[src/rtl/lmsm_sequencer.sv]
// Load-multiple / store-multiple sequencer: walks a register mask in ascending order,
// moving one word per accepted cycle between the 8 x 16-bit register file and data memory.
module lmsm_sequencer (
    input  logic        clk,
    input  logic        rst,
    input  logic        start,
    input  logic        is_sm,
    input  logic [7:0]  mask,
    input  logic [15:0] base_addr,
    output logic        busy,
    output logic        done,
    output logic        pc_loaded,
    output logic [2:0]  rf_addr,
    output logic        rf_wr_en,
    output logic [15:0] rf_wdata,
    input  logic [15:0] rf_rdata,
    output logic [15:0] mem_addr,
    output logic        mem_rd_en,
    output logic        mem_wr_en,
    output logic [15:0] mem_wdata,
    input  logic [15:0] mem_rdata,
    input  logic        mem_ready
);

    // state   | meaning
    // IDLE    | waiting for a request from decode
    // XFER    | one register/memory word per accepted cycle
    // DONE    | one-cycle completion pulse, then back to IDLE
    typedef enum logic [1:0] {
        ST_IDLE = 2'd0,
        ST_XFER = 2'd1,
        ST_DONE = 2'd2
    } state_t;

    state_t      state_q, state_d;
    logic [7:0]  pending_q, pending_d;
    logic [15:0] addr_q, addr_d;
    logic        is_sm_q, is_sm_d;
    logic        pc_ld_q, pc_ld_d;
    logic [2:0]  cur;

    always_ff @(posedge clk) begin
        if (!rst) begin
            state_q   <= ST_IDLE;
            pending_q <= 8'h00;
            addr_q    <= 16'h0000;
            is_sm_q   <= 1'b0;
            pc_ld_q   <= 1'b0;
        end else begin
            state_q   <= state_d;
            pending_q <= pending_d;
            addr_q    <= addr_d;
            is_sm_q   <= is_sm_d;
            pc_ld_q   <= pc_ld_d;
        end
    end

    // Lowest set bit wins, so registers go out R0 first.
    always_comb begin
        cur = 3'd0;
        for (int i = 7; i >= 0; i--) begin
            if (pending_q[i]) cur = 3'(i);
        end
    end

    assign rf_wdata  = mem_rdata;
    assign mem_wdata = rf_rdata;

    always_comb begin
        state_d   = state_q;
        pending_d = pending_q;
        addr_d    = addr_q;
        is_sm_d   = is_sm_q;
        pc_ld_d   = pc_ld_q;
        busy      = 1'b0;
        done      = 1'b0;
        pc_loaded = 1'b0;
        rf_addr   = 3'd0;
        mem_addr  = 16'h0000;
        rf_wr_en  = 1'b0;
        mem_rd_en = 1'b0;
        mem_wr_en = 1'b0;

        case (state_q)
            ST_IDLE: begin
                if (start) begin
                    is_sm_d   = is_sm;
                    pending_d = mask;
                    addr_d    = base_addr;
                    pc_ld_d   = !is_sm && mask[0];
                    state_d   = (mask != 8'h00) ? ST_XFER : ST_DONE;
                end
            end
            ST_XFER: begin
                busy      = 1'b1;
                rf_addr   = cur;
                mem_addr  = addr_q;
                // Strobes are masked while reset is applied so the aborting edge commits nothing.
                mem_rd_en = !is_sm_q && rst;
                mem_wr_en = is_sm_q && rst;
                rf_wr_en  = !is_sm_q && mem_ready && rst;
                if (mem_ready) begin
                    pending_d = pending_q & ~(8'b1 << cur);
                    addr_d    = addr_q + 16'd1;
                    if (pending_d == 8'h00) state_d = ST_DONE;
                end
            end
            ST_DONE: begin
                busy      = 1'b1;
                done      = 1'b1;
                pc_loaded = pc_ld_q;
                state_d   = ST_IDLE;
            end
            default: state_d = ST_IDLE;
        endcase
    end

endmodule

[config.mk]
export PLATFORM = asap7
export DESIGN_NAME = lmsm_sequencer
export DESIGN_NICKNAME = d
export VERILOG_FILES = /design/src/rtl/lmsm_sequencer.sv
export SDC_FILE = /design/constraint.sdc
export NUM_CORES = 1
export LEC_CHECK = 0
export ABC_CLOCK_PERIOD_IN_PS = 460
export BUFFER_PORTS_ARGS = -buffer_cell BUFx2_ASAP7_75t_R
export CAP_MARGIN = 20
export CORE_MARGIN = 3
export CORE_UTILIZATION = 44
export CORNER = WC
export DETAILED_ROUTE_END_ITERATION = 8
export PLACE_DENSITY = 0.79
export SLEW_MARGIN = 30
export SYNTH_ARGS = -nofsm -noshare
export SYNTH_HDL_FRONTEND = slang
export SYNTH_SLANG_ARGS = --single-unit
[constraint.sdc]
# times in ps, capacitances in fF
create_clock -name clk -period 460 [get_ports clk]
set_input_delay 23 -clock clk [delete_from_list [all_inputs] [get_ports clk]]
set_output_delay 23 -clock clk [all_outputs]
set_load 1 [all_outputs]
; ---- Word level (Yosys, flattened, before mapping)
; Index checks and enable logic that the tools add are counted.
[op_classes]
addsub = 1
reduce_logical = 15
eq_ne = 5
mux = 27
bitwise = 2
n_shift = 1
[op_table]
columns = cell, n
row1 = $mux 16, 3
row2 = $pmux 16 s2, 1
row3 = $mux 3, 9
row4 = $add 16x1->16 const B, 1
row5 = $mux 8, 2
row6 = $pmux 8 s2, 1
row7 = $and 8x8->8, 1
row8 = $logic_not 8->1, 1
row9 = $mux 2, 4
row10 = $not 8->8, 1
row11 = $reduce_bool 8->1, 1
row12 = $shl 1x3->8 const A, 1
row13 = $mux 1, 6
row14 = $ne 2x2->1 const B, 3
row15 = $reduce_and 3->1, 2
row16 = $logic_and 1x1->1, 5
row17 = $pmux 2 s2, 1
row18 = $eq 2x1->1 const B, 1
row19 = $eq 2x2->1 const B, 1
row20 = $logic_not 1->1, 2
row21 = $logic_not 2->1, 1
row22 = $reduce_and 2->1, 1
row23 = $reduce_bool 2->1, 1
row24 = $reduce_or 2->1, 1
[totals]
register_bits = 28
output_inout_bits = 57
in_bits = 61
elab_cells = 56

; ---- Longest topological paths before layout
; Gate-level depths: netlist of the first run.
[depth]
word_depth = 15
mapped_depth = 8

; ---- Worst setup path after synthesis of the first run
; No wires, ideal clock.
[synth_path]
path_kind = flip-flop to flip-flop
startpoint = register addr_q[0]
endpoint = register addr_q[13]
stages_incl_launch_ff = 9
synth_period_minus_slack_ps = 483.4
path_slack_ps = -23.4
t_arrival_ps = 475.4
required_ps = 452.1
path_cell_list = DFFHQNx1 > OR3x2 > OR5x1 > OR2x2 > BUFx6f > OR3x1 > OA21x2 > OA211x2 > BUFx6f
[synth_via]
elab_chain_len = 3
[synth_rtl]
columns = element, line
row1 = start: declaration, 37  ; logic [15:0] addr_q, addr_d;
row2 = start signal: assignment, 52  ; addr_q <= addr_d;
row3 = $add 16x1->16, 104  ; addr_d = addr_q + 16'd1;
row4 = $mux 16, 102  ; if (mem_ready) begin
row5 = $pmux 16 s2, 84  ; case (state_q)
; Every way passes these cells. The select of a mux whose other input is x is not followed.
; A chain may end at the register's enable or synchronous reset.

; ---- Worst setup path after layout of the first run
[layout_path]
startpoint = register state_q[1]
endpoint = output port rf_addr[2]
[layout_via]
elab_chain_len = 2
[layout_rtl]
columns = element, line
row1 = start: declaration, 35  ; state_t state_q, state_d;
row2 = start signal: assignment, 50  ; state_q <= state_d;
row3 = $eq 2x1->1, 84
row4 = $mux 3, 84
row5 = end: declaration, 13  ; output logic [2:0] rf_addr,
; Every way passes these cells.

==> impl_results.md, run 1 <==
* Fin. Hold Viols at 0
* Synthesized netlist cell count at approximately 290
* Int Pwr at 0.000211 W
* Global-route wire length before repair at 1160 µm
* Final Core Density at 0.507
* Power density cells at roughly 10000 nW/µm²
* Fmax at 2230 MHz
* Post-synth top area share at 0.255
* Synth Cell Area at 32.1 µm²
* DRC viols at 0
* GPL Wtd Cong at 0.554
* Psw at 0.000146 W
* DRT Wirelength at 769 µm
* Crit path arrival time at 425 ps
* Detail Route Antenna Nets at 0
* Pin count of the biggest net entering global routing at 31
* Final worst-path cycle share at 0.973
* Switching part of the total at 0.409
* Non-filler cells, final at 365
* Wl on M2 at between 200 and 300 µm
* Final max-slew violation count at 0
* Most frequent cells in the layout: BUFx2, DFFHQNx1, NOR2x1
* YS warnings at 1
* CTS tree: done
* Skew final at 8.41 ps
* Worst-Skew Late Latency at 79 ps
* M3 WL at about 310 µm
* Final net count at between 300 and 400
* R2R Setup Slk at 19 ps
* Hold Crit Class: in -> reg
* Total gr overflow at 0
* Top cells by area, synth: DFFHQNx1, BUFx2, OA211x2, NOR2x1, OA21x2
* Register area share after synthesis at 0.255
* Detailed-route wire length per cell at 2.11 µm
* Slew @ Worst Pin at 146 ps
* Hold EP: pending_q[3]
* Post-route setup slack at 12.5 ps
* Clk root buf: BUFx2
* Die Ht at 14.5 µm
* Top-Level Pins at roughly 120
* WL M4 at between 90 and 100 µm
* RSZ-0062 raised after global routing: true
* Die area at 211 µm²
* Setup TNS at 0 ps
* Sink Count at 28
* 1st-iter DRT viols at 79
* Relative slew slack at 0.544
* Hold path cells at 4
* Clk slew on worst S/H paths at 76 ps
* Routed vias/inst at between 6 and 7
* Post-Place Cell Area at 33.7 µm²
* Nature of the critical path endpoint: output pin
* Crit Path Class: reg -> out
* Cell taking the most area after synthesis: DFFHQNx1
* Vias in the first global route at 2303
* CTS H-Tree Depth at 1
* Worst flop-to-flop path endpoint: addr_q[14]
* GR Util All Layers at 0.0423
* Outcome: finished, final reports clean
* CTS buffer count at 3
* Yosys cell types at 28
* Leakage power at slightly above 400 nW
* R2R cell count at 6
* Ant diodes at 0
* Row cnt at 30
* Starting Density at 0.467
* Final Setup Violations at 0
* Hold_sp: mask[3]
* Critical Path RT at 437 ps
* HPWL after DPL at 618 µm
* Placed cell count at 350
* Peak VDD IR at around 2800 µV
* Layout cell share with drive strength beyond 1 at 0.502
* Area delta synth->final at 8.69%
* CP startpoint kind: flip-flop
* Worst r2r src: addr_q[9]
* Setup crit start: state_q[1]
* Clock share of power at 0.071
* Core Area at 68.7 µm²
* Synthesized flop and latch total at 28
* Syn_area_per_cell at 0.111 µm²
* Post-Syn Nets at 350
* Cell area after layout at 34.8 µm²
* Die width at between 10 and 15 µm
* CTS Buffer Depth at 2
* Port bufs at 53
* Sequential Power Share at 0.319
* Max cap viols at 0
* Commonest non-fill, non-tap cell in the layout: BUFx2
* Period minus WS final at approximately 450 ps
* TritonRoute pass-1 iters at 4
* Crit-path max FO at 20
* Logic pwr share at 0.610
* Setup slack at placement at 29.7 ps
* Vias post-DR at 2482
## through the flow
step	hold WS [ps]	total power, W
final	7.37	0.000358
after global routing	4.42	0.000373
after global placement	46.0	0.000326
after detailed placement	46.0	0.000328
after CTS	7.00	0.000353
after floorplan	59.6	0.000310
## cells by family after synthesis
| kind of cell | after synthesis | share of synthesized area |
|---|---|---|
| xor gates and xnor gates | 1 | 0.00500 |
| DFF | 28 | 0.255 |
| buffers and inverters | 84 | 0.187 |
| and+or+nand+nor | 90 | 0.255 |
| AOI/OAI and AO/OA | 86 | 0.298 |
## layer usage
layer | vias to the layer above | part of all wire | GRT usage
M5 | 2 | 0.13 | 0.0350
M6 | 0 | 0 | 0.000288
M2 | 1261 | 0.33 | 0.0814
M3 | 145 | 0.41 | 0.0712
M1 | 985 | - | -
M7 | - | 0 | 0
M4 | 89 | 0.13 | 0.0225
## worst max-delay path, stage by stage, from the launching register on
cell and delay, ps:
DFFHQNx2 140, AND2x2 91, OA211x2 80, BUFx2 33
## cells in the mapped netlist, drive strengths merged
master and count:
AO32 4, INV 14, AO221 2, AOI22 1, OR2 6, OR3 9, AND3 13, NAND2 19
DFFHQN 28, BUF 70, OAI21 13, OA22 6, AO22 4, AND4 3, AND2 12, OA21 17
NOR2 21, OA211 20, OR5 1, NAND3 1, AO21 19, XOR2 1, OR4 5
## state kept, by name, summed over array words and instances (netlist names)
name	flops
pc_ld_q	1
state_q	2
addr_q	16
is_sm_q	1
pending_q	8
## worst max-delay path by stage
stage,end,slack [ps],cells past startpoint
2_1_floorplan,addr_q[13],-23,8
3_3_place_gp,addr_q[14],36,6
3_5_place_dp,addr_q[14],30,6
4_1_cts,mem_addr[11],1,4
5_1_grt,rf_addr[2],-3,3
6_report,rf_addr[2],12,3
## what timing repair did
action | CTS | global route
endpoints found under the setup margin | 6 | 10
pin swaps | 1 | 1
resized for setup | 1 | 0
setup buffers | 0 | 5
cloned | 0 | 0
hold buffers | 6 | 0
hold endpoints to repair | 5 | 0
## cell type report
type | count | area, µm²
multi-input combinational | 177 | 17.9
timing repair buffer | 82 | 6.05
tap | 60 | 1.75
sequential | 28 | 8.18
inverter | 14 | 0.642
fill | 379 | 33.8
clock buffer | 4 | 0.335
## power by group through the flow
stage                     Sequential, W  Clock (W)  Combinational (W)
final                          0.000114  0.0000256           0.000218
after global routing           0.000116  0.0000272           0.000230
after global placement         0.000116          0           0.000210
after detailed placement       0.000116          0           0.000212
after floorplan                0.000120          0           0.000190
after CTS                      0.000114  0.0000256           0.000213
(Power assumes the default switching activity.)
==> inputs of run 2 (changes only) <==
--- a/config.mk
+++ b/config.mk
@@ -12,7 +12,7 @@
 export CORE_UTILIZATION = 44
 export CORNER = WC
 export DETAILED_ROUTE_END_ITERATION = 8
-export PLACE_DENSITY = 0.79
+export PLACE_DENSITY = 0.87
 export SLEW_MARGIN = 30
 export SYNTH_ARGS = -nofsm -noshare
 export SYNTH_HDL_FRONTEND = slang
==> impl_results.md, run 2 (same netlist as run 1, synthesis figures left out) <==
* Postcts setup bufs at 0 (unchanged)
* CTS tree: done (unchanged)
* Period minus WS final at 443 ps (was 448 ps)
* Crit-path cells: OR3x2, OR5x1, OR2x2, OR4x1, NAND2x1, OA21x2 (was AND2x2, OA211x2, BUFx2)
* Hold Crit Class: in -> reg (unchanged)
* Hold EP: addr_q[15] (was pending_q[3])
* HPWL after DPL at 608 µm (was 618 µm)
* Non-filler cells, final at 358 (was 365)
* Outcome: finished, final reports clean (unchanged)
* Hold_ws at 5.91 ps (was 7.37 ps)
* Worst flop-to-flop path endpoint: addr_q[14] (unchanged)
* Ant diodes at 0 (unchanged)
* # fillers at 376 (was 379)
* Sink Count at 28 (unchanged)
* Skew final at 9.45 ps (was 8.41 ps)
* Max FFs per register at 16 (unchanged)
* Pin count of the biggest net entering global routing at 31 (unchanged)
* R2R cell count at 6 (unchanged)
* Multi-input gate area at 17.9 µm² (about the same)
* DRT Wirelength at 753 µm (was 769 µm)
* Cell area after layout at 34.4 µm² (was 34.8 µm²)
* Leakage power at 410 nW (was 416 nW)
* Final net count at 360 (was 367)
* Die area at 211 µm² (unchanged)
* GPL Wtd Cong at 0.517 (was 0.554)
* Crit path largest cell delay at 107 ps (was 140 ps)
* Relative slew slack at 0.553 (was 0.544)
* Critical Path RT at 522 ps (was 437 ps)
* Core Area at 68.7 µm² (unchanged)
* Layout cell share with drive strength beyond 1 at 0.490 (was 0.502)
* Row cnt at 30 (unchanged)
* Detail Route Antenna Nets at 0 (unchanged)
* Total gr overflow at 0 (unchanged)
* FF+latch area at 8.18 µm² (unchanged)
* Worst r2r src: addr_q[1] (was addr_q[9])
* Hold path cells at 3 (was 4)
* Port bufs at 53 (unchanged)
* Final Setup Violations at 0 (unchanged)
* Top-Level Pins at 118 (unchanged)
* TritonRoute pass-1 iters at 4 (unchanged)
* CTS Buffer Depth at 2 (unchanged)
* Final max-slew violation count at 0 (unchanged)
* WL M4 at 126 µm (was 97 µm)
* Post-Place Cell Area at 33.6 µm² (was 33.7 µm²)
* Top Registers: addr_q (16), pending_q (8), state_q (2) (unchanged)
* Global-route wire length before repair at 1160 µm (about the same)
* Crit path arrival time at 505 ps (was 425 ps)
* Top reg by flops: addr_q (unchanged)
* DRC viols at 0 (unchanged)
* Die width at 14.5 µm (unchanged)
* RSZ-0062 raised after global routing: false (was true)
* CP startpoint kind: flip-flop (unchanged)
* Crit-path max FO at 7 (was 20)
* Die Ht at 14.5 µm (unchanged)
* Worst Path Buf+Inv at 0 (was 1)
* Crit Path Class: reg -> reg (was reg -> out)
* CTS buffer count at 3 (unchanged)
* Starting Density at 0.467 (unchanged)
* R2R Setup Slk at 17 ps (was 19 ps)
* Max cap viols at 0 (unchanged)
* Vias in the first global route at 2313 (was 2303)
* Slew @ Worst Pin at 143 ps (was 146 ps)
* Nature of the critical path endpoint: flip-flop (was output pin)
* Hold_sp: base_addr[15] (was mask[3])
* Crit path max-delay family: simple AND/OR/NAND/NOR gates (was flip-flops)
* Wl on M2 at 246 µm (was 256 µm)
* Clk root buf: BUFx2 (unchanged)
* Most frequent cells in the layout: BUFx2, DFFHQNx1, NOR2x1 (unchanged)
* Routed vias/inst at 6.90 (was 6.80)
* Final Core Density at 0.501 (was 0.507)
* M3 WL at 316 µm (was 313 µm)
* 1st-iter DRT viols at 70 (was 79)
* GR Util All Layers at 0.0415 (was 0.0423)
* Slowest stage cell on the critical path: DFFHQNx1 (was DFFHQNx2)
* Setup crit start: addr_q[1] (was state_q[1])
* Commonest non-fill, non-tap cell in the layout: BUFx2 (unchanged)
* Area delta synth->final at 7.28% (was 8.69%)
* Peak VDD IR at 2480 µV (was 2760 µV)
* Fmax at 2260 MHz (was 2230 MHz)
* Final worst-path cycle share at 0.963 (was 0.973)
* Fin. Hold Viols at 0 (unchanged)
* Clk slew on worst S/H paths at 79 ps (was 76 ps)
* CTS H-Tree Depth at 1 (unchanged)
* Power density cells at 10200 nW/µm² (was 10300 nW/µm²)
* Worst-Skew Late Latency at 79 ps (about the same)
* Vias post-DR at 2471 (was 2482)
* Detailed-route wire length per cell at 2.10 µm (was 2.11 µm)
* Placed cell count at 348 (was 350)
* Setup TNS at 0 ps (unchanged)
run 2: how the worst max path moves through the flow:
stage | end | depth (start not counted) | slack (ps)
floorplan | addr_q[13] | 8 | -23
global placement | addr_q[14] | 6 | 32
detailed placement | addr_q[14] | 6 | 26
CTS | rf_addr[2] | 3 | 6
global route | addr_q[14] | 6 | 6
finish | addr_q[14] | 6 | 17
run 2: metal layers:
layer	part of all wire	vias to the layer above	GRT usage
M1	-	971	-
M2	0.33	1249	0.0827
M3	0.42	167	0.0708
M4	0.17	76	0.0298
M5	0.082	8	0.0213
M6	0.0013	0	0.00115
M7	0	-	0
run 2: layout make-up:
class,instances,area share
clock buffers,3,0.00636
clock inverters,1,0.00212
inverters,14,0.0187
multi-input cells,177,0.522
flip-flops and latches,28,0.238
well taps,60,0.0509
repair buffers,75,0.162
run 2: timing repair:
action / in CTS / in global routing
endpoints found under the hold margin: 4 / 0
resized for setup: 0 / 2
hold buffers: 6 / 0
setup endpoints to repair: 0 / 1
run 2: worst register-to-register path: cells and delay by family, from the launching register on:
| kind | cells | stage delay [ps] |
|---|---|---|
| AOI/OAI and AO/OA | 1 | 32 |
| DFF | 1 | 107 |
| and+or+nand+nor | 5 | 290 |
run 2: through the flow:
stage | total power [W] | setup slack, ps
after floorplan | 0.000310 | -22.7
after global placement | 0.000324 | 32.0
after detailed placement | 0.000328 | 25.8
after CTS | 0.000350 | 6.31
after global routing | 0.000367 | 6.02
final | 0.000350 | 16.8
run 2: report_power, final:
part | internal [W] | switching, W | total [W]
Clock | 0.00000615 | 0.0000177 | 0.0000238
Sequential | 0.0000927 | 0.0000218 | 0.000115
Combinational | 0.000106 | 0.000105 | 0.000212
Total | 0.000205 | 0.000145 | 0.000350
==> inputs of run 3 (changes only) <==
--- a/config.mk
+++ b/config.mk
@@ -5,14 +5,17 @@
 export SDC_FILE = /design/constraint.sdc
 export NUM_CORES = 1
 export LEC_CHECK = 0
+export ABC_AREA = 1
 export ABC_CLOCK_PERIOD_IN_PS = 460
 export BUFFER_PORTS_ARGS = -buffer_cell BUFx2_ASAP7_75t_R
 export CAP_MARGIN = 20
 export CORE_MARGIN = 3
-export CORE_UTILIZATION = 44
+export CORE_UTILIZATION = 45
 export CORNER = WC
 export DETAILED_ROUTE_END_ITERATION = 8
+export GPL_TIMING_DRIVEN = 1
 export PLACE_DENSITY = 0.87
+export RECOVER_POWER = 100
 export SLEW_MARGIN = 30
 export SYNTH_ARGS = -nofsm -noshare
 export SYNTH_HDL_FRONTEND = slang
==> impl_results.md, run 3 <==
* Outcome: finished, final reports clean (unchanged)
* Top cells by count, synth: BUFx2, INVx1, DFFHQNx1 (was BUFx2, DFFHQNx1, NOR2x1)
* Setup slack at placement at 32.6 ps (was 25.8 ps)
* Peak VDD IR at 2370 µV (was 2480 µV)
* Die width at 14.7 µm (was 14.5 µm)
* Top Registers: addr_q (16), pending_q (8), state_q (2) (unchanged)
* 1st-iter DRT viols at 25 (was 70)
* Nature of the critical path endpoint: flip-flop (unchanged)
* DRC viols at 0 (unchanged)
* Worst flop-to-flop path endpoint: addr_q[11] (was addr_q[14])
* Cell taking the most area after synthesis: DFFHQNx1 (unchanged)
* WL M4 at 150 µm (was 126 µm)
* Final worst-path cycle share at 0.965 (was 0.963)
* YS warnings at 1 (unchanged)
* Layout cell share with drive strength beyond 1 at 0.383 (was 0.490)
* Crit-path max FO at 7 (unchanged)
* Pin count of the biggest net entering global routing at 29 (was 31)
* Synthesized netlist cell count at 320 (was 289)
* Die area at 217 µm² (was 211 µm²)
* Core Area at 72.8 µm² (was 68.7 µm²)
* Crit Path Class: reg -> reg (unchanged)
* Max FFs per register at 16 (unchanged)
* Yosys cell types at 35 (was 28)
* Crit path arrival time at 502 ps (was 505 ps)
* RSZ-0062 raised after global routing: false (unchanged)
* Clk root buf: BUFx2 (unchanged)
* Synth Cell Area at 34.3 µm² (was 32.1 µm²)
* Setup TNS at 0 ps (unchanged)
* Vias in the first global route at 2583 (was 2313)
* R2R Setup Slk at 16 ps (was 17 ps)
* Syn_area_per_cell at 0.107 µm² (was 0.111 µm²)
* Worst-Skew Late Latency at 78 ps (was 79 ps)
* Synth Flop Type: DFFHQNx1 (unchanged)
* Wl on M2 at 263 µm (was 246 µm)
* Hold Crit Class: in -> reg (unchanged)
* CTS Buffer Depth at 2 (unchanged)
* Vias post-DR at 2757 (was 2471)
* Commonest non-fill, non-tap cell in the layout: BUFx2 (unchanged)
* Detail Route Antenna Nets at 0 (unchanged)
* Row cnt at 31 (was 30)
* DRT Wirelength at 819 µm (was 753 µm)
* Top cells by area, synth: DFFHQNx1, BUFx2, AOI21x1, AND3x1, OA21x2 (was DFFHQNx1, BUFx2, OA211x2, NOR2x1, OA21x2)
* Critical Path RT at 517 ps (was 522 ps)
* Hold_sp: base_addr[7] (was base_addr[15])
* Routed vias/inst at 6.74 (was 6.90)
* Top-Level Pins at 118 (unchanged)
* GR Util All Layers at 0.0452 (was 0.0415)
* Ant diodes at 0 (unchanged)
* Port bufs at 53 (unchanged)
* Starting Density at 0.472 (was 0.467)
* Slew @ Worst Pin at 127 ps (was 143 ps)
* Detailed-route wire length per cell at 2.00 µm (was 2.10 µm)
* Most frequent cells in the layout: BUFx2, INVx1, DFFHQNx1 (was BUFx2, DFFHQNx1, NOR2x1)
* CTS buffer count at 3 (unchanged)
* Power density cells at 7680 nW/µm² (was 10200 nW/µm²)
* Synthesized flop and latch total at 28 (unchanged)
* Fin. Hold Viols at 0 (unchanged)
* Skew final at 9.64 ps (was 9.45 ps)
* HPWL after DPL at 652 µm (was 608 µm)
* Final net count at 410 (was 360)
* Post-Syn Nets at 381 (was 350)
* Final max-slew violation count at 0 (unchanged)
* Period minus WS final at 444 ps (was 443 ps)
* Fmax at 2250 MHz (was 2260 MHz)
* Clk slew on worst S/H paths at 75 ps (was 79 ps)
* Leakage power at 435 nW (was 410 nW)
* Global-route wire length before repair at 1280 µm (was 1160 µm)
* CTS H-Tree Depth at 1 (unchanged)
* Post-route setup slack at 15.9 ps (was 16.8 ps)
* Die Ht at 14.7 µm (was 14.5 µm)
* Sink Count at 28 (unchanged)
* Total gr overflow at 0 (unchanged)
* CTS tree: done (unchanged)
* TritonRoute pass-1 iters at 4 (unchanged)
* Top reg by flops: addr_q (unchanged)
* Relative slew slack at 0.604 (was 0.553)
* Post-synth top area share at 0.238 (was 0.255)
* Most frequent cell after synthesis: BUFx2 (unchanged)
* GPL Wtd Cong at 0.562 (was 0.517)
* Worst r2r src: addr_q[1] (unchanged)
* Register area share after synthesis at 0.238 (was 0.255)
* Final Setup Violations at 0 (unchanged)
* Ys async rst share at 0 (unchanged)
* R2R cell count at 8 (was 6)
* M3 WL at 340 µm (was 316 µm)
* Hold path cells at 4 (was 3)
* CP startpoint kind: flip-flop (unchanged)
* Area delta synth->final at 10.6% (was 7.28%)
* Max cap viols at 0 (unchanged)
* Hold EP: addr_q[7] (was addr_q[15])
run 3: cell types whose count changed after synthesis, moves of 4 or more:
| cell | delta |
|---|---|
| OR2x2 | -5 |
| BUFx2 | -19 |
| OR4x1 | -4 |
| AND3x1 | +12 |
| OA211x2 | -15 |
| OR3x1 | -4 |
| INVx1 | +31 |
| AOI21x1 | +25 |
run 3: what timing repair did:
| item | 4_1_cts | 5_1_grt |
|---|---|---|
| gates resized for setup | 1 | 0 |
| setup buffers | 0 | 0 |
| endpoints found under the hold margin | 11 | 2 |
| hold buffers | 11 | 2 |
| setup endpoints to repair | 1 | 0 |
run 3: kinds of logic (layout without fill, tap and decap cells):
| group | after synthesis | after routing | share of synthesized area |
|---|---|---|---|
| compound gates | 97 | 97 | 0.317 |
| xor+xnor | 1 | 1 | 0.00467 |
| buf+inv | 99 | 126 | 0.177 |
| flops | 28 | 28 | 0.238 |
| simple gates | 95 | 95 | 0.263 |
run 3: report_power, final:
group	switching (W)	total [W]	internal (W)
clock network	0.0000165	0.0000218	0.00000532
registers	0.0000144	0.0000967	0.0000822
logic	0.0000974	0.000173	0.0000755
run 3: area by class of cell:
type / count / area (µm²)
Timing Repair Buffer: 76 / 5.55
Multi-Input combinational cell: 193 / 20.1
Inverter: 47 / 2.14
Fill cell: 412 / 34.8
Sequential cell: 28 / 8.16
Tap cell: 62 / 1.81
Clock buffer: 3 / 0.219
run 3: through the flow:
stage / hold slack, ps / cell area [µm²] / total power (W) / instances / utilization
floorplan: 39.7 / 34.3 / 0.000253 / 320 / -
global placement: 46.0 / 36.8 / 0.000268 / 393 / 0.506
detailed placement: 46.0 / 36.8 / 0.000271 / 393 / 0.506
CTS: 0.291 / 37.8 / 0.000293 / 407 / 0.520
global route: 0.245 / 38.0 / 0.000305 / 409 / 0.522
finish: 1.52 / 38.0 / 0.000292 / 409 / 0.522
run 3: layer usage:
| layer | share of wire | up-vias | GRT usage |
|---|---|---|---|
| M7 | 0 | - | 0 |
| M6 | 0 | 0 | 0.00141 |
| M5 | 0.077 | 10 | 0.0188 |
| M4 | 0.18 | 76 | 0.0318 |
| M3 | 0.42 | 204 | 0.0820 |
| M2 | 0.32 | 1383 | 0.0892 |
| M1 | - | 1084 | - |
run 3: critical path, stage by stage, from the launching register on:
cell and delay [ps]:
DFFHQNx1 122, NOR2x2 31, AND3x2 59, AND3x4 50
AND4x2 74, NOR2x1 27, OAI21x1 24, NAND2x1 19
AOI21x1 19
run 3: worst max-delay path by stage:
stage                    start           end  slack [ps]  cells after the start
finish               addr_q[1]    addr_q[11]          16                      8
floorplan           state_q[1]  pending_q[5]          40                      9
global placement     addr_q[1]    addr_q[11]          42                      8
CTS                  addr_q[1]    addr_q[11]          17                      8
global route        state_q[0]    addr_q[14]           1                      8
detailed placement   addr_q[1]    addr_q[11]          33                      8
